`src/rtl/ravenoc_pkg.sv`:
```
`timescale 1ns/1ps
`default_nettype none
// ============================================================================
// Module      : ravenoc_pkg
// Description : Shared NoC types, flit layout, and the XY routing helpers
//               used by the router input stage.
// Revision    : 1.0 - initial release
// ============================================================================
package ravenoc_pkg;

    // Virtual channels
    localparam int NumVirtChn  = 2;
    localparam int VcWidth     = (NumVirtChn > 1) ? $clog2(NumVirtChn) : 1;

    // Mesh coordinates
    localparam int XWidth      = 2;
    localparam int YWidth      = 2;

    // Flit layout: {type, payload}; head payload starts with {x, y, pkt_size}
    localparam int PktWidth      = 8;
    localparam int FlitTpWidth   = 2;
    localparam int FlitDataWidth = 32;
    localparam int FlitWidth     = FlitTpWidth + FlitDataWidth;
    localparam int HdrWidth      = FlitTpWidth + XWidth + YWidth + PktWidth;

    // Default per-VC buffering
    localparam int BufferDepth = 4;

    typedef enum logic [1:0] {
        HEAD_FLIT = 2'd0,
        BODY_FLIT = 2'd1,
        TAIL_FLIT = 2'd2
    } s_flit_type_t;

    // Which end of the VC index range wins arbitration
    typedef enum logic {
        ZeroHighPrior = 1'b0,
        ZeroLowPrior  = 1'b1
    } s_vc_prior_t;

    localparam s_vc_prior_t HighPriority = ZeroLowPrior;

    typedef enum logic [2:0] {
        LOCAL = 3'd0,
        NORTH = 3'd1,
        SOUTH = 3'd2,
        WEST  = 3'd3,
        EAST  = 3'd4
    } s_route_dir_t;

    typedef struct packed {
        logic [FlitWidth-1:0] fdata;
        logic                 valid;
        logic [VcWidth-1:0]   vc_id;
    } s_flit_req_t;

    typedef struct packed {
        logic ready;
    } s_flit_resp_t;

    // Upper bits of a head flit
    typedef struct packed {
        logic [FlitTpWidth-1:0] ftype;
        logic [XWidth-1:0]      x_dest;
        logic [YWidth-1:0]      y_dest;
        logic [PktWidth-1:0]    pkt_size;
    } s_head_hdr_t;

    // Dimension-ordered routing: resolve X first, then Y
    function automatic s_route_dir_t xy_route(
        input logic [XWidth-1:0] x_dest,
        input logic [YWidth-1:0] y_dest,
        input logic [XWidth-1:0] x_id,
        input logic [YWidth-1:0] y_id
    );
        s_route_dir_t dir;
        if (x_dest > x_id)      dir = EAST;
        else if (x_dest < x_id) dir = WEST;
        else if (y_dest > y_id) dir = SOUTH;
        else if (y_dest < y_id) dir = NORTH;
        else                    dir = LOCAL;
        return dir;
    endfunction

    // Map a 5-way direction onto the 4 output modules, skipping our own port
    function automatic logic [1:0] compact_dir(
        input s_route_dir_t dir,
        input logic [2:0]   in_dir
    );
        return (3'(dir) < in_dir) ? 2'(dir) : 2'(3'(dir) - 3'd1);
    endfunction

endpackage
`default_nettype wire

```
`src/rtl/input_vc_router_fifo.sv`:
```
`timescale 1ns/1ps
`default_nettype none
// ============================================================================
// Module      : vc_fifo
// Description : Registered single-clock FIFO holding the flits of one VC.
//               Output is the stored front entry; no write-through bypass.
// Revision    : 1.0 - initial release
// ============================================================================
module vc_fifo #(
    parameter int DEPTH = 4,
    parameter int WIDTH = 8
) (
    input  logic             clk,
    input  logic             arst,
    input  logic             i_push,
    input  logic [WIDTH-1:0] i_data,
    input  logic             i_pop,
    output logic [WIDTH-1:0] o_data,
    output logic             o_full,
    output logic             o_empty
);

    localparam int c_AW = $clog2(DEPTH);

    logic [WIDTH-1:0] r_mem [DEPTH];
    logic [c_AW-1:0]  r_wptr;
    logic [c_AW-1:0]  r_rptr;
    logic [c_AW:0]    r_count;
    logic             w_do_push;
    logic             w_do_pop;

    assign o_full    = (r_count == (c_AW+1)'(DEPTH));
    assign o_empty   = (r_count == '0);
    assign w_do_push = i_push && !o_full;
    assign w_do_pop  = i_pop && !o_empty;
    assign o_data    = r_mem[r_rptr];

    // Storage array; contents are don't-care while the count says empty
    always_ff @(posedge clk) begin
        if (w_do_push) begin
            r_mem[r_wptr] <= i_data;
        end
    end

    // Pointers wrap naturally since DEPTH is a power of two
    always_ff @(posedge clk or negedge arst) begin
        if (!arst) begin
            r_wptr  <= '0;
            r_rptr  <= '0;
            r_count <= '0;
        end else begin
            if (w_do_push) r_wptr <= r_wptr + 1'b1;
            if (w_do_pop)  r_rptr <= r_rptr + 1'b1;
            case ({w_do_push, w_do_pop})
                2'b10:   r_count <= r_count + 1'b1;
                2'b01:   r_count <= r_count - 1'b1;
                default: r_count <= r_count;
            endcase
        end
    end

endmodule
`default_nettype wire

```
`src/rtl/input_vc_router.sv`:
```
`timescale 1ns/1ps
`default_nettype none
// ============================================================================
// Module      : input_vc_router
// Description : Router input port. Buffers link flits per VC, XY-routes
//               each head, holds the route until the tail and presents one
//               flit per cycle to one of the four other-port output modules.
// Revision    : 1.0 - initial release
// ============================================================================
module input_vc_router
    import ravenoc_pkg::*;
#(
    parameter logic [XWidth-1:0] ROUTER_X_ID  = '0,
    parameter logic [YWidth-1:0] ROUTER_Y_ID  = '0,
    parameter int                INPUT_DIR    = 0,
    parameter int                BUFFER_DEPTH = BufferDepth
) (
    input  logic               clk,
    input  logic               arst,
    input  s_flit_req_t        fin_req_i,
    output s_flit_resp_t       fin_resp_o,
    output s_flit_req_t  [3:0] fout_req_o,
    input  s_flit_resp_t [3:0] fout_resp_i,
    output logic               err_o
);

    localparam logic [2:0] c_IN_DIR = 3'(INPUT_DIR);
    localparam logic [0:0] c_IDLE   = 1'b0;
    localparam logic [0:0] c_BUSY   = 1'b1;

    logic [NumVirtChn-1:0] w_push;
    logic [NumVirtChn-1:0] w_pop;
    logic [NumVirtChn-1:0] w_full;
    logic [NumVirtChn-1:0] w_empty;
    logic [FlitWidth-1:0]  w_front [NumVirtChn];

    logic [0:0]            r_state [NumVirtChn];
    s_route_dir_t          r_route [NumVirtChn];

    logic                  w_sel_valid;
    logic [VcWidth-1:0]    w_sel_vc;
    logic [FlitWidth-1:0]  w_front_flit;
    s_head_hdr_t           w_hdr;
    s_route_dir_t          w_head_route;
    logic                  w_drop;
    logic                  w_req_valid;
    s_route_dir_t          w_req_dir;
    logic [1:0]            w_out_idx;
    logic                  w_pop_any;

    // Ready depends only on the addressed VC's fullness, never on a pop
    assign fin_resp_o.ready = ~w_full[fin_req_i.vc_id];

    generate
        for (genvar v = 0; v < NumVirtChn; v++) begin : g_vc
            assign w_push[v] = fin_req_i.valid && fin_resp_o.ready &&
                               (fin_req_i.vc_id == VcWidth'(v));
            assign w_pop[v]  = w_pop_any && (w_sel_vc == VcWidth'(v));

            vc_fifo #(
                .DEPTH (BUFFER_DEPTH),
                .WIDTH (FlitWidth)
            ) u_fifo (
                .clk     (clk),
                .arst    (arst),
                .i_push  (w_push[v]),
                .i_data  (fin_req_i.fdata),
                .i_pop   (w_pop[v]),
                .o_data  (w_front[v]),
                .o_full  (w_full[v]),
                .o_empty (w_empty[v])
            );
        end
    endgenerate

    // Fixed-priority VC pick among non-empty FIFOs, re-evaluated every cycle
    always_comb begin
        w_sel_valid = 1'b0;
        w_sel_vc    = '0;
        if (HighPriority == ZeroLowPrior) begin
            for (int v = 0; v < NumVirtChn; v++) begin
                if (!w_empty[v]) begin
                    w_sel_valid = 1'b1;
                    w_sel_vc    = VcWidth'(v);
                end
            end
        end else begin
            for (int v = NumVirtChn - 1; v >= 0; v--) begin
                if (!w_empty[v]) begin
                    w_sel_valid = 1'b1;
                    w_sel_vc    = VcWidth'(v);
                end
            end
        end
    end

    assign w_front_flit = w_front[w_sel_vc];
    assign w_hdr        = w_front_flit[FlitWidth-1 -: HdrWidth];
    assign w_head_route = xy_route(w_hdr.x_dest, w_hdr.y_dest,
                                   ROUTER_X_ID, ROUTER_Y_ID);

    // Decide whether the selected front flit is forwarded or dropped
    always_comb begin
        w_drop      = 1'b0;
        w_req_valid = 1'b0;
        w_req_dir   = LOCAL;
        if (w_sel_valid) begin
            if (r_state[w_sel_vc] == c_IDLE) begin
                if ((w_hdr.ftype != HEAD_FLIT) ||
                    (w_head_route == s_route_dir_t'(c_IN_DIR))) begin
                    w_drop = 1'b1;
                end else begin
                    w_req_valid = 1'b1;
                    w_req_dir   = w_head_route;
                end
            end else begin
                w_req_valid = 1'b1;
                w_req_dir   = r_route[w_sel_vc];
            end
        end
    end

    assign w_out_idx = compact_dir(w_req_dir, c_IN_DIR);
    assign w_pop_any = w_drop || (w_req_valid && fout_resp_i[w_out_idx].ready);
    assign err_o     = w_drop;

    // Drive exactly one output request; every other entry stays all-zero
    always_comb begin
        fout_req_o = '0;
        if (w_req_valid) begin
            fout_req_o[w_out_idx].fdata = w_front_flit;
            fout_req_o[w_out_idx].valid = 1'b1;
            fout_req_o[w_out_idx].vc_id = w_sel_vc;
        end
    end

    // Per-VC packet state: lock the head's route until the tail leaves
    always_ff @(posedge clk or negedge arst) begin
        if (!arst) begin
            for (int v = 0; v < NumVirtChn; v++) begin
                r_state[v] <= c_IDLE;
                r_route[v] <= LOCAL;
            end
        end else if (w_pop_any && w_req_valid) begin
            if (r_state[w_sel_vc] == c_IDLE) begin
                if (w_hdr.pkt_size != '0) begin
                    r_state[w_sel_vc] <= c_BUSY;
                    r_route[w_sel_vc] <= w_head_route;
                end
            end else if (w_hdr.ftype == TAIL_FLIT) begin
                r_state[w_sel_vc] <= c_IDLE;
            end
        end
    end

endmodule
`default_nettype wire
```
`config.mk`:
```
export PLATFORM = ihp-sg13g2
export DESIGN_NAME = input_vc_router
export DESIGN_NICKNAME = d
export VERILOG_FILES = /design/src/rtl/ravenoc_pkg.sv /design/src/rtl/input_vc_router_fifo.sv /design/src/rtl/input_vc_router.sv
export SDC_FILE = /design/constraint.sdc
export NUM_CORES = 1
export LEC_CHECK = 0
export ABC_AREA = 0
export BUFFER_PORTS_ARGS = -buffer_cell sg13g2_buf_2
export CAP_MARGIN = 25
export CORE_MARGIN = 22
export CORE_UTILIZATION = 50
export DETAILED_ROUTE_END_ITERATION = 6
export PLACE_DENSITY = 0.72
export SLEW_MARGIN = 15
export SYNTH_ARGS = -nofsm -noshare
export SYNTH_HDL_FRONTEND = slang
export SYNTH_SLANG_ARGS = --single-unit
```
`constraint.sdc`:
```
create_clock -name clk -period 4.05 [get_ports clk]
set_input_delay 0.81 -clock clk [delete_from_list [all_inputs] [get_ports clk]]
set_output_delay 0.81 -clock clk [all_outputs]
set_load 0.1 [all_outputs]
```
# ---- After elaboration in Yosys (flattened, before gate mapping)
# Memories as Yosys holds them, arrays and structs flattened.
# Index checks and enable logic that the tools add are counted.
dict set report word_totals {
  register_bits 22
  elab_cells 123
  inputBits 42
  latchBits 0
  romBits 0
  ram_bits 272
  out_inout_bits 146
  memories 2
}
# memory depth word_bits rd rd_clocked_by_memory_dff wr line_no
set memory_table {}
lappend memory_table {{g_vc[0].u_fifo.r_mem} 4 34 1 0 1 input_vc_router_fifo.sv:25} ;# logic [WIDTH-1:0] r_mem [DEPTH];
lappend memory_table {{g_vc[1].u_fifo.r_mem} 4 34 1 0 1 input_vc_router_fifo.sv:25}
dict set report op_classes {
  magnitude_cmp 7
  n_mux 50
  bitwise_logic 8
  shift 0
  reduce_logical 29
  n_mul 0
  eq_ne 8
  div_mod_pow 0
  add_sub_neg 9
}
# operator count
set op_table {}
lappend op_table {{144-bit bitwise mux} 2}
lappend op_table {{36-bit demux with 2-bit select} 3}
lappend op_table {{144-bit AND} 1}
lappend op_table {{144-bit 2-to-1 mux} 1}
lappend op_table {{34-bit 2-to-1 mux} 3}
lappend op_table {{36-bit 2-to-1 mux} 1}
lappend op_table {{2-bit 2-to-1 mux} 11}
lappend op_table {{1-bit 2-to-1 mux} 21}
lappend op_table {{1-bit logical AND} 13}
lappend op_table {{3-bit one-hot mux with 2 select lines} 2}
lappend op_table {{3-bit logical NOT} 3}
lappend op_table {{2-bit by 1-bit adder with 2-bit output (second input constant)} 4}
lappend op_table {{2-bit nonzero test} 4}
lappend op_table {{8-bit nonzero test} 1}
lappend op_table {{3-bit by 1-bit adder with 3-bit output (second input constant)} 2}
lappend op_table {{6-bit bitwise mux} 1}
lappend op_table {{2-bit == test (second input constant)} 3}
lappend op_table {{3-bit == test (second input constant)} 2}
lappend op_table {{3-bit 2-to-1 mux} 2}
lappend op_table {{3-bit AND reduction} 2}
lappend op_table {{3-bit by 1-bit subtractor with 3-bit output (second input constant)} 2}
lappend op_table {{2-bit by 1-bit == test with 1-bit output (second input constant)} 2}
lappend op_table {{2-bit by 1-bit greater-than comparator with 1-bit output (second input constant)} 2}
lappend op_table {{1-bit logical NOT} 4}
lappend op_table {{other kinds (16)} 19}

# ---- Logic depth before layout (Yosys ltp)
# Gate-level depths: netlist of run 1.
dict set report logic_depth {
  depth_word 23
  depth_mapped 11
  depth_no_buf 7
}

# ---- Cells and area by module
# From an unflattened synthesis of run 1, not the netlist that was laid out.
dict set report unflattened {
  hier_cells 1020
  area_unflattened_um2 26551.9
}
# mod area_per_inst_um2 cells_per_inst instances seq_area_each_um2
set by_module_without_submodules {}
lappend by_module_without_submodules {vc_fifo 11938.8 383 2 7005.4}
lappend by_module_without_submodules {input_vc_router 2674.4 254 1 196.0}

# ---- Worst setup path after synthesis of run 1
# Ideal clock, no wire load.
dict set report synth_path {
  path_type {register -> output}
  from {reg g_vc[1].u_fifo.r_count[0]}
  to {out fout_req_o[38] (netlist bit)}
  arrival_ns 1.814
  slack_ns 1.426
  required_ns 3.240
  stages_incl_launch_ff 12
  n_path_buf 5
  path_cell_list {dfrbpq_1 > buf_8 > or3_1 > buf_4 > buf_16 > mux2_1 > nor2_1 > a21oi_1 > or2_1 > buf_4 > buf_2 > nor2b_1}
}
# item line_no
set synth_rtl {}
lappend synth_rtl {{from (decl)} input_vc_router_fifo.sv:28} ;# logic [c_AW:0] r_count;
lappend synth_rtl {{from (signal assigned)} input_vc_router_fifo.sv:55} ;# 2'b10: r_count <= r_count + 1'b1;
lappend synth_rtl {{from (signal assigned)} input_vc_router_fifo.sv:56} ;# 2'b01: r_count <= r_count - 1'b1;
lappend synth_rtl {{from (signal assigned)} input_vc_router_fifo.sv:57} ;# default: r_count <= r_count;
lappend synth_rtl {{to (decl)} input_vc_router.sv:22} ;# output s_flit_req_t [3:0] fout_req_o,

==> results.json, run 1 <==
{
  "synthCells": 1108,
  "wl_um": 47500,
  "holdBufCountCts": 0,
  "dr.max_layer_used": "Metal5",
  "p_per_area_nw_per_um2": 515,
  "hold_end": "r_state[0]",
  "portBuffers": 113,
  "report.final.setup_viol": 0,
  "report.final.hold_viol_count": 0,
  "clock-root-buffer": "buf_8",
  "initial_util_pct": 50.3,
  "power_mw": 16.2,
  "post-route-cell-area_um2": 31400,
  "fin_tns_setup_ns": 0,
  "synth.ff_latch_count": 290,
  "die_height_um": 276,
  "tritoncts": "done",
  "detail_route.drc_violations": 0,
  "metal4_length_um": 481,
  "final_cell_count_no_fill": 1513,
  "unrepaired_setup_endpoints_after_global_routing": "no",
  "first_global_vias": 9632,
  "report.final.slew_viol_count": 0,
  "leakagePower_nw": 1600,
  "design.core.area_um2": 53300,
  "clock-sinks": 290,
  "drv_fanout": 0,
  "htree_levels": 3,
  "holdCritPathClass": "flop to flop",
  "share_clk_of_total_power_pct": 15.3,
  "detailedRoute.firstPassIterationCount": 4,
  "worst-endpoint-arrival_ns": 2.69,
  "x_dimension_of_the_die_um": 276,
  "status": "completed",
  "setup.worst_path.class": "flop to output pin",
  "drt-wirelength-per-cell_um": 31.4,
  "core.rowCount": 61,
  "min_delay_path_depth": 2,
  "switching_power_mw": 5.75,
  "synth_top_flop_cell": "dfrbpq_1",
  "post_layout_minimum_cycle_time_ns": 3.50,
  "worst-path-max-fanout": 8,
  "power.share.switching_pct": 35.5,
  "grt_max_degree": 9,
  "final_util_pct": 58.9,
  "fin_worst_hold_slack_ns": 0.298,
  "maxSlewHeadroom_pct": 64.0,
  "drv_cap": 0,
  "cell_internal_pwr_mw": 10.4,
  "tap_cells": 0,
  "maxClockFrequency_mhz": 286,
  "ys_warn_count": 1,
  "post_drt_via_cell_ratio": 5.68,
  "layout_cell_share_with_drive_strength_beyond_1_pct": 11.4,
  "netlist_area_before_placement_um2": 26800,
  "metal2Wirelength_um": 24500,
  "irDropWorstVdd_mv": 7.55,
  "place_congestion": 0.585,
  "crit_path_end_kind": "output pin",
  "number_of_diodes": 0,
  "pwr-share-comb_pct": 45.1,
  "worstSkewPairLatency_ns": 0.31,
  "grt-ovfl-total": 0,
  "cts_max_path_buffers": 3,
  "worst_case_clock_skew_ns": 0.00457,
  "drt_iter0_drc": 352,
  "first_pass_grt_wire_length_um": 71600,
  "cp-start-kind": "flop",
  "number_of_nets_in_the_final_layout": 1553,
  "critical_path.reg2reg.endpoint": "r_route[1]",
  "post-route-period-util_pct": 86.5,
  "pre_cts_slack_ns": 0.788,
  "grtUsageTotal_pct": 8.12,
  "per_instance_average_area_after_synthesis_um2": 24.2,
  "metal3_length_um": 22600,
  "crit-reg2reg-launch": "g_vc[1].u_fifo.r_rptr[0]",
  "postCtsResizedCells": 0,
  "synth_seq_area_share_pct": 53.0,
  "slew_at_the_pin_closest_to_its_max_slew_limit_ns": 0.903,
  "number_of_setup_buffers_added_after_cts": 0,
  "vias": 8593,
  "worst_ep_required_ns": 3.24,
  "io-pin-count": 188,
  "worst_setup_hold_path_clk_slew_ns": 0.02,
  "cts_made_buffers": 46,
  "grt_antenna_before_repair": 0,
  "fp.dieArea_um2": 75900,
  "detailed_place_hpwl_um": 36200,
  "postPlaceCellArea_um2": 29400,
  "power.share.sequential_pct": 39.7,
  "dpl.cell_count": 1463,
  "detail-route-antenna-nets": 0,
  "area_growth_syn_to_layout_pct": 17.2,
  "min-delay-start": "r_state[0]",
  "setup_ws_ns": 0.548,
  "ys_types": 37,
  "r2r_worst_path_depth": 10,
  "r2r_setup_slack_ns": 1.16
}
## synthesized netlist by cell type, drive strengths merged, types with 5 or more instances
library cell	count	area (um^2)
nand3	7	63.5
and2	5	45.4
or2	26	236
nor2	37	269
dfrbpq	290	14200
a21oi	7	63.5
nand2	9	68.9
nor4	5	65.3
mux4	80	3050
nor3	14	134
inv	13	70.8
xnor2	9	131
nor2b	71	644
mux2	323	5860
buf	185	1590
## worst max path at each step
stage / end / start
final: fout_req_o[120] / g_vc[1].u_fifo.r_rptr[0]
after global routing: fout_req_o[119] / g_vc[1].u_fifo.r_rptr[0]
after CTS: fout_req_o[120] / g_vc[1].u_fifo.r_rptr[0]
after detailed placement: fout_req_o[120] / g_vc[1].u_fifo.r_rptr[0]
after global placement: fout_req_o[114] / g_vc[1].u_fifo.r_rptr[0]
after floorplan: fout_req_o[38] / g_vc[1].u_fifo.r_count[0]
## critical path: stages (launching register included)
cell	delay [ns]
dfrbpq_1	0.33
buf_1	0.39
mux4_1	0.35
mux2_1	0.18
nor3_1	0.17
nor2_1	0.09
nand2_1	0.24
buf_1	0.20
buf_1	0.17
nor2b_1	0.06
buf_2	0.19
## flip-flops by register name, indices dropped and copies added (netlist names)
register,cells
g_vc.u_fifo.r_count,6
r_state,2
g_vc.u_fifo.r_wptr,4
g_vc.u_fifo.r_rptr,4
r_route,2
g_vc.u_fifo.r_mem,272
## metal layers
metal | track usage (%) | up-vias
Metal1 | - | 4638
Metal2 | 18.9 | 3900
Metal3 | 14.0 | 53
Metal4 | 0 | 2
Metal5 | 0 | -
## layout by cell type, fill, tap and decap left out, drive strengths merged, types with 9 or more instances in the layout
cell,n
tiehi,272
nor2b,71
dfrbpq,290
buf,248
xnor2,9
tielo,72
mux2,323
mux4,80
nor2,37
nor3,14
or2,26
nand2,9
inv,13
## power groups by stage
| stage | sequential [mW] | combinational, mW | clock [mW] |
|---|---|---|---|
| 3_5_place_dp | 6.47 | 7.34 | 0 |
| 3_3_place_gp | 6.43 | 7.27 | 0 |
| 4_1_cts | 6.44 | 7.38 | 2.48 |
| 5_1_grt | 6.56 | 7.71 | 2.58 |
| 6_report | 6.43 | 7.30 | 2.47 |
| 2_1_floorplan | 6.20 | 6.22 | 0 |
## layout make-up
class,count,area (um^2)
inverters,13,70.8
multi-input cells,618,10900
flip-flops and latches,290,14200
clock buffers,50,2070
fillers,2586,21900
repair buffers,198,1660
tie cells,344,2500
## cells by family (layout without fill, tap and decap cells)
| kind of cell | count (synthesis) | after routing | synth area share, % |
|---|---|---|---|
| other cells | 2 | 344 | 0.0541 |
| simple gates | 186 | 186 | 6.23 |
| xor+xnor | 12 | 12 | 0.650 |
| buf+inv | 198 | 261 | 6.18 |
| flops | 290 | 290 | 53.0 |
| mux | 403 | 403 | 33.2 |
| compound gates | 17 | 17 | 0.676 |
Power figures use the tool's default switching activity.
==> run 2, diff against run 1 <==
CAP_MARGIN = 10   (was 25)
CORE_UTILIZATION = 30   (was 50)
PLACE_DENSITY = not set   (was 0.72)
==> run 2 against run 1 <==
Compared with the run above: clock power rose by 8.1%; final area rose by 1.6%; global-route usage fell by 2.5 points; highest routed layer unchanged; fmax fell by 2.3%; combinational power rose by 7.1%; largest cell class unchanged; cell count barely moved; critical path depth fell by 1; first-iteration DRC count fell by 18%; largest power group unchanged; flip-flop and latch count did not move.
==> results.json, run 2 (synthesized netlist as in run 1, its figures left out) <==
{
  "cts_made_buffers": 46,
  "report.final.setup_viol": 0,
  "holdCritPathClass": "flop to flop",
  "clock-root-buffer": "buf_16",
  "area_growth_syn_to_layout_pct": 19.1,
  "first_pass_grt_wire_length_um": 76100,
  "irDropWorstVdd_mv": 9.67,
  "r2r_worst_path_depth": 10,
  "maxClockFrequency_mhz": 279,
  "pre_cts_slack_ns": 0.642,
  "worst_ep_required_ns": 3.24,
  "hold_end": "r_state[0]",
  "worst-path-max-fanout": 8,
  "clock-sinks": 290,
  "maxSlewHeadroom_pct": 73.7,
  "fp.dieArea_um2": 118000,
  "post-route-cell-area_um2": 31900,
  "post_layout_minimum_cycle_time_ns": 3.58,
  "post_drt_via_cell_ratio": 5.71,
  "leakagePower_nw": 3740,
  "setup_ws_ns": 0.465,
  "cts_max_path_buffers": 3,
  "tritoncts": "done",
  "report.final.hold_viol_count": 0,
  "grt_antenna_before_repair": 0,
  "unrepaired_setup_endpoints_after_global_routing": "no",
  "design.core.area_um2": 88000,
  "postPlaceCellArea_um2": 29700,
  "number_of_nets_in_the_final_layout": 1554,
  "detailedRoute.firstPassIterationCount": 4,
  "x_dimension_of_the_die_um": 343,
  "detail-route-antenna-nets": 0,
  "number_of_diodes": 0,
  "io-pin-count": 188,
  "critical_path.reg2reg.endpoint": "r_route[1]",
  "first_global_vias": 9724,
  "metal4_length_um": 389,
  "die_height_um": 343,
  "vias": 8650,
  "grtUsageTotal_pct": 5.63,
  "largest_register_ff_count": 272,
  "worstSkewPairLatency_ns": 0.27,
  "cp-start-kind": "flop",
  "worst-endpoint-arrival_ns": 2.77,
  "p_per_area_nw_per_um2": 530,
  "drt_iter0_drc": 290,
  "crit_path_end_kind": "output pin",
  "most-common-layout-cells": "322 x mux2_1, 290 x dfrbpq_1, 272 x tiehi",
  "fill_cells": 5293,
  "htree_levels": 3,
  "min-delay-start": "r_state[0]",
  "r2r_setup_slack_ns": 1.17,
  "holdBufCountCts": 0,
  "detail_route.drc_violations": 0,
  "wl_um": 51000,
  "layout_cell_share_with_drive_strength_beyond_1_pct": 11.6,
  "registers.top_by_ff_count": "g_vc.u_fifo.r_mem",
  "status": "completed",
  "metal3_length_um": 24600,
  "crit-reg2reg-launch": "g_vc[0].u_fifo.r_rptr[0]",
  "worst_case_clock_skew_ns": 0.00607,
  "tap_cells": 0,
  "fin_tns_setup_ns": 0,
  "number_of_setup_buffers_added_after_cts": 0,
  "drv_fanout": 0,
  "postCtsResizedCells": 0,
  "slew_at_the_pin_closest_to_its_max_slew_limit_ns": 0.660,
  "detailed_place_hpwl_um": 39300,
  "portBuffers": 113,
  "post-route-period-util_pct": 88.5,
  "most_common_cell_after_layout_fill_and_taps_aside": "mux2_1",
  "grt-ovfl-total": 0,
  "worst_setup_hold_path_clk_slew_ns": 0.02,
  "grt_max_degree": 9,
  "min_delay_path_depth": 2,
  "power_mw": 16.9,
  "initial_util_pct": 30.5,
  "drv_cap": 0,
  "drt-wirelength-per-cell_um": 33.7,
  "core.rowCount": 78,
  "setup.worst_path.class": "flop to output pin",
  "place_congestion": 0.520,
  "metal2Wirelength_um": 26000,
  "report.final.slew_viol_count": 0,
  "top_regs": "g_vc.u_fifo.r_mem: 272 flops, g_vc.u_fifo.r_count: 6 flops"
}
==> run 2: changes by cell type in the layout (fill, tap and decap cells not counted), sizes merged <==
cell	change
buf	+1
==> run 2: how the worst max path moves through the flow <==
| stage | start | to | slack, ns |
|---|---|---|---|
| floorplan | g_vc[1].u_fifo.r_count[0] | fout_req_o[38] | 1.43 |
| finish | g_vc[1].u_fifo.r_count[1] | fout_req_o[131] | 0.47 |
| global placement | g_vc[1].u_fifo.r_count[1] | fout_req_o[123] | 0.68 |
| global route | g_vc[1].u_fifo.r_count[1] | fout_req_o[116] | 0.08 |
| detailed placement | g_vc[1].u_fifo.r_count[1] | fout_req_o[131] | 0.64 |
| CTS | g_vc[1].u_fifo.r_count[1] | fout_req_o[123] | 0.31 |
==> run 2: critical path: stages, from the launching register on <==
cell and delay, ns:
dfrbpq_1 0.25, or3_1 0.28, buf_1 0.26, mux2_1 0.29, and2_1 0.12, a21oi_1 0.13
nand2_1 0.56, buf_2 0.28, nor2b_1 0.08, buf_2 0.23
==> run 2: final cells by class <==
type                       count  area, um^2  share of cell area, %
clock buffer                  50        2270                   7.10
inverter                      13        70.8                  0.221
multi-input combinational    618       10900                   34.2
sequential                   290       14200                   44.5
tie                          344        2500                   7.81
timing repair buffer         199        1970                   6.17
==> run 2: where the power goes <==
part / switching (mW) / total [mW] / internal [mW]
clock network: 0.869 / 2.67 / 1.79
registers: 0.604 / 6.44 / 5.83
logic: 4.46 / 7.82 / 3.35
==> run 2: routing by layer <==
layer   GRT usage [%]  share of wire, %  vias up
Metal5              0             0.047        -
Metal1              -                 -     4632
Metal3           9.82                48       56
Metal2           12.9                51     3960
Metal4         0.0759              0.76        2
==> run 2: metrics by stage <==
stage	hold WS (ns)	instances	utilization [%]
2_1_floorplan	0.272	1450	-
3_3_place_gp	0.291	1464	33.7
3_5_place_dp	0.300	1464	33.7
4_1_cts	0.306	1514	36.3
5_1_grt	0.319	1514	36.3
6_report	0.309	1514	36.3
==> run 3, diff against run 2 <==
clock period = 3.3 ns   (was 4.05 ns; I/O delays follow)
==> run 3 against run 2 <==
Compared with the run above: clock power increased by 22%; cell count increased by 0.20%; highest routed layer is now Metal4; count of clock-buffer cells in the layout unchanged; wire length increased by 0.56%; first-iteration DRC count increased by 5.5%; sequential power increased by 23%; critical path type unchanged; via count increased by 1.0%; worst setup slack got worse by 0.19 ns; final area increased by 6.7%; total power increased by 37%.
==> results.json, run 3 (synthesized netlist as in run 1, its figures left out) <==
{
  "first_global_vias": 9751,
  "min_delay_path_depth": 2,
  "htree_levels": 3,
  "cts_max_path_buffers": 3,
  "worst_setup_hold_path_clk_slew_ns": 0.02,
  "grt-ovfl-total": 0,
  "layout_cell_share_with_drive_strength_beyond_1_pct": 12.2,
  "maxClockFrequency_mhz": 331,
  "dpl.cell_count": 1467,
  "groute.layer.metal2.usage_pct": 13.2,
  "core.rowCount": 78,
  "post_layout_minimum_cycle_time_ns": 3.02,
  "status": "completed",
  "drt_iter0_drc": 306,
  "worstSkewPairLatency_ns": 0.27,
  "irDropWorstVdd_mv": 8.73,
  "critical-path-slowest-cell": "buf_1",
  "tritoncts": "done",
  "final_cell_count_no_fill": 1517,
  "worst_ep_required_ns": 2.64,
  "fill_cells": 5172,
  "max_stage_delay_ns": 0.43,
  "power_mw": 23.1,
  "crit-reg2reg-launch": "g_vc[0].u_fifo.r_rptr[0]",
  "largest_register_ff_count": 272,
  "number_of_nets_in_the_final_layout": 1557,
  "detailed_place_hpwl_um": 40300,
  "timing.critical_path.cells": "buf_1, buf_1, buf_1, mux4_1, mux2_1, nor2b_1, buf_16",
  "initial_util_pct": 30.5,
  "crit_top_cell": "buf_1",
  "number_of_diodes": 0,
  "worst_case_clock_skew_ns": 0.00399,
  "holdCritPathClass": "flop to flop",
  "globalRoutemetal3Util_pct": 9.68,
  "cp.buffers_inverters": 4,
  "report.final.hold_viol_count": 0,
  "leakagePower_nw": 3670,
  "registers.top_by_ff_count": "g_vc.u_fifo.r_mem",
  "hold_end": "r_state[0]",
  "number_of_setup_buffers_added_after_cts": 0,
  "detailedRoute.firstPassIterationCount": 4,
  "holdBufCountCts": 0,
  "unrepaired_setup_endpoints_after_global_routing": "no",
  "fin_tns_setup_ns": 0,
  "drt-wirelength-per-cell_um": 33.8,
  "most_common_cell_after_layout_fill_and_taps_aside": "mux2_1",
  "detail_route.drc_violations": 0,
  "clock-sinks": 290,
  "post-route-period-util_pct": 91.6,
  "portBuffers": 113,
  "place_congestion": 0.520,
  "x_dimension_of_the_die_um": 343,
  "maxSlewHeadroom_pct": 70.2,
  "report.final.setup_viol": 0,
  "worstSetupStartpoint": "g_vc[1].u_fifo.r_rptr[0]",
  "grtUsageTotal_pct": 5.64,
  "die_height_um": 343,
  "grt.busiest_layer": "Metal2",
  "r2r_setup_slack_ns": 0.57,
  "critPathTopFamily": "buffers and inverters",
  "worst-endpoint-arrival_ns": 2.36,
  "crit_path_end_kind": "output pin",
  "min-delay-start": "r_state[0]",
  "first_pass_grt_wire_length_um": 76500,
  "report.final.slew_viol_count": 0,
  "fp.dieArea_um2": 118000,
  "p_per_area_nw_per_um2": 679,
  "global_route.usage.metal4_pct": 0,
  "final_util_pct": 38.7,
  "tap_cells": 0,
  "vias": 8740,
  "grt_antenna_before_repair": 0,
  "grt_max_degree": 9,
  "area_growth_syn_to_layout_pct": 27.1,
  "worst-path-max-fanout": 8,
  "critical_path.reg2reg.endpoint": "r_route[1]",
  "io-pin-count": 188,
  "top_regs": "g_vc.u_fifo.r_mem: 272 flops, g_vc.u_fifo.r_count: 6 flops",
  "setup.worst_path.class": "flop to output pin",
  "drv_fanout": 0,
  "cts_made_buffers": 46,
  "postCtsResizedCells": 0,
  "post_drt_via_cell_ratio": 5.76,
  "clock-root-buffer": "buf_16",
  "r2r_worst_path_depth": 9,
  "drv_cap": 0,
  "wl_um": 51300,
  "slew_at_the_pin_closest_to_its_max_slew_limit_ns": 0.746,
  "design.core.area_um2": 88000,
  "most-common-layout-cells": "322 x mux2_1, 290 x dfrbpq_1, 272 x tiehi",
  "cp-start-kind": "flop",
  "detail-route-antenna-nets": 0
}
==> run 3: where the power goes <==
group	internal, mW	switching, mW
registers	7.16	0.736
logic	6.13	5.85
clock network	2.20	1.06
total	15.5	7.65
==> run 3: worst max path at each step <==
| stage | slack (ns) | cells past startpoint | to |
|---|---|---|---|
| after global placement | 0.46 | 8 | fout_req_o[51] |
| after CTS | 0.05 | 10 | fout_req_o[115] |
| final | 0.28 | 7 | fout_req_o[46] |
| after floorplan | 0.83 | 11 | fout_req_o[38] |
| after global routing | 0.03 | 10 | fout_req_o[127] |
| after detailed placement | 0.39 | 10 | fout_req_o[115] |
==> run 3: per-layer routing <==
layer	part of all wire (%)	routed length, um
Metal2	52	26600
Metal3	47	24200
Metal4	0.98	500
Metal5	0	0
==> run 3: per-stage QoR <==
step	hold slack (ns)	cell area [um^2]	setup WS [ns]
floorplan	0.272	29300	0.826
global placement	0.296	31800	0.460
detailed placement	0.296	31800	0.386
CTS	0.303	34100	0.0516
global route	0.321	34100	0.0292
finish	0.306	34100	0.276
==> run 3: final cells by class <==
type                            count  area [um^2]  share of cell area, %
Clock buffer                       50         2270                   6.65
Inverter                           13         70.8                  0.208
Multi-Input combinational cell    618        10900                   32.1
Sequential cell                   290        14200                   41.7
Tie cell                          344         2500                   7.32
Timing Repair Buffer              202         4100                   12.0
==> run 3: worst min-delay path, delay by kind of cell, from the launching register on <==
| family | cells | cell delay [ns] |
|---|---|---|
| compound gates | 1 | 0.05 |
| flops | 1 | 0.18 |
| simple gates | 1 | 0.04 |
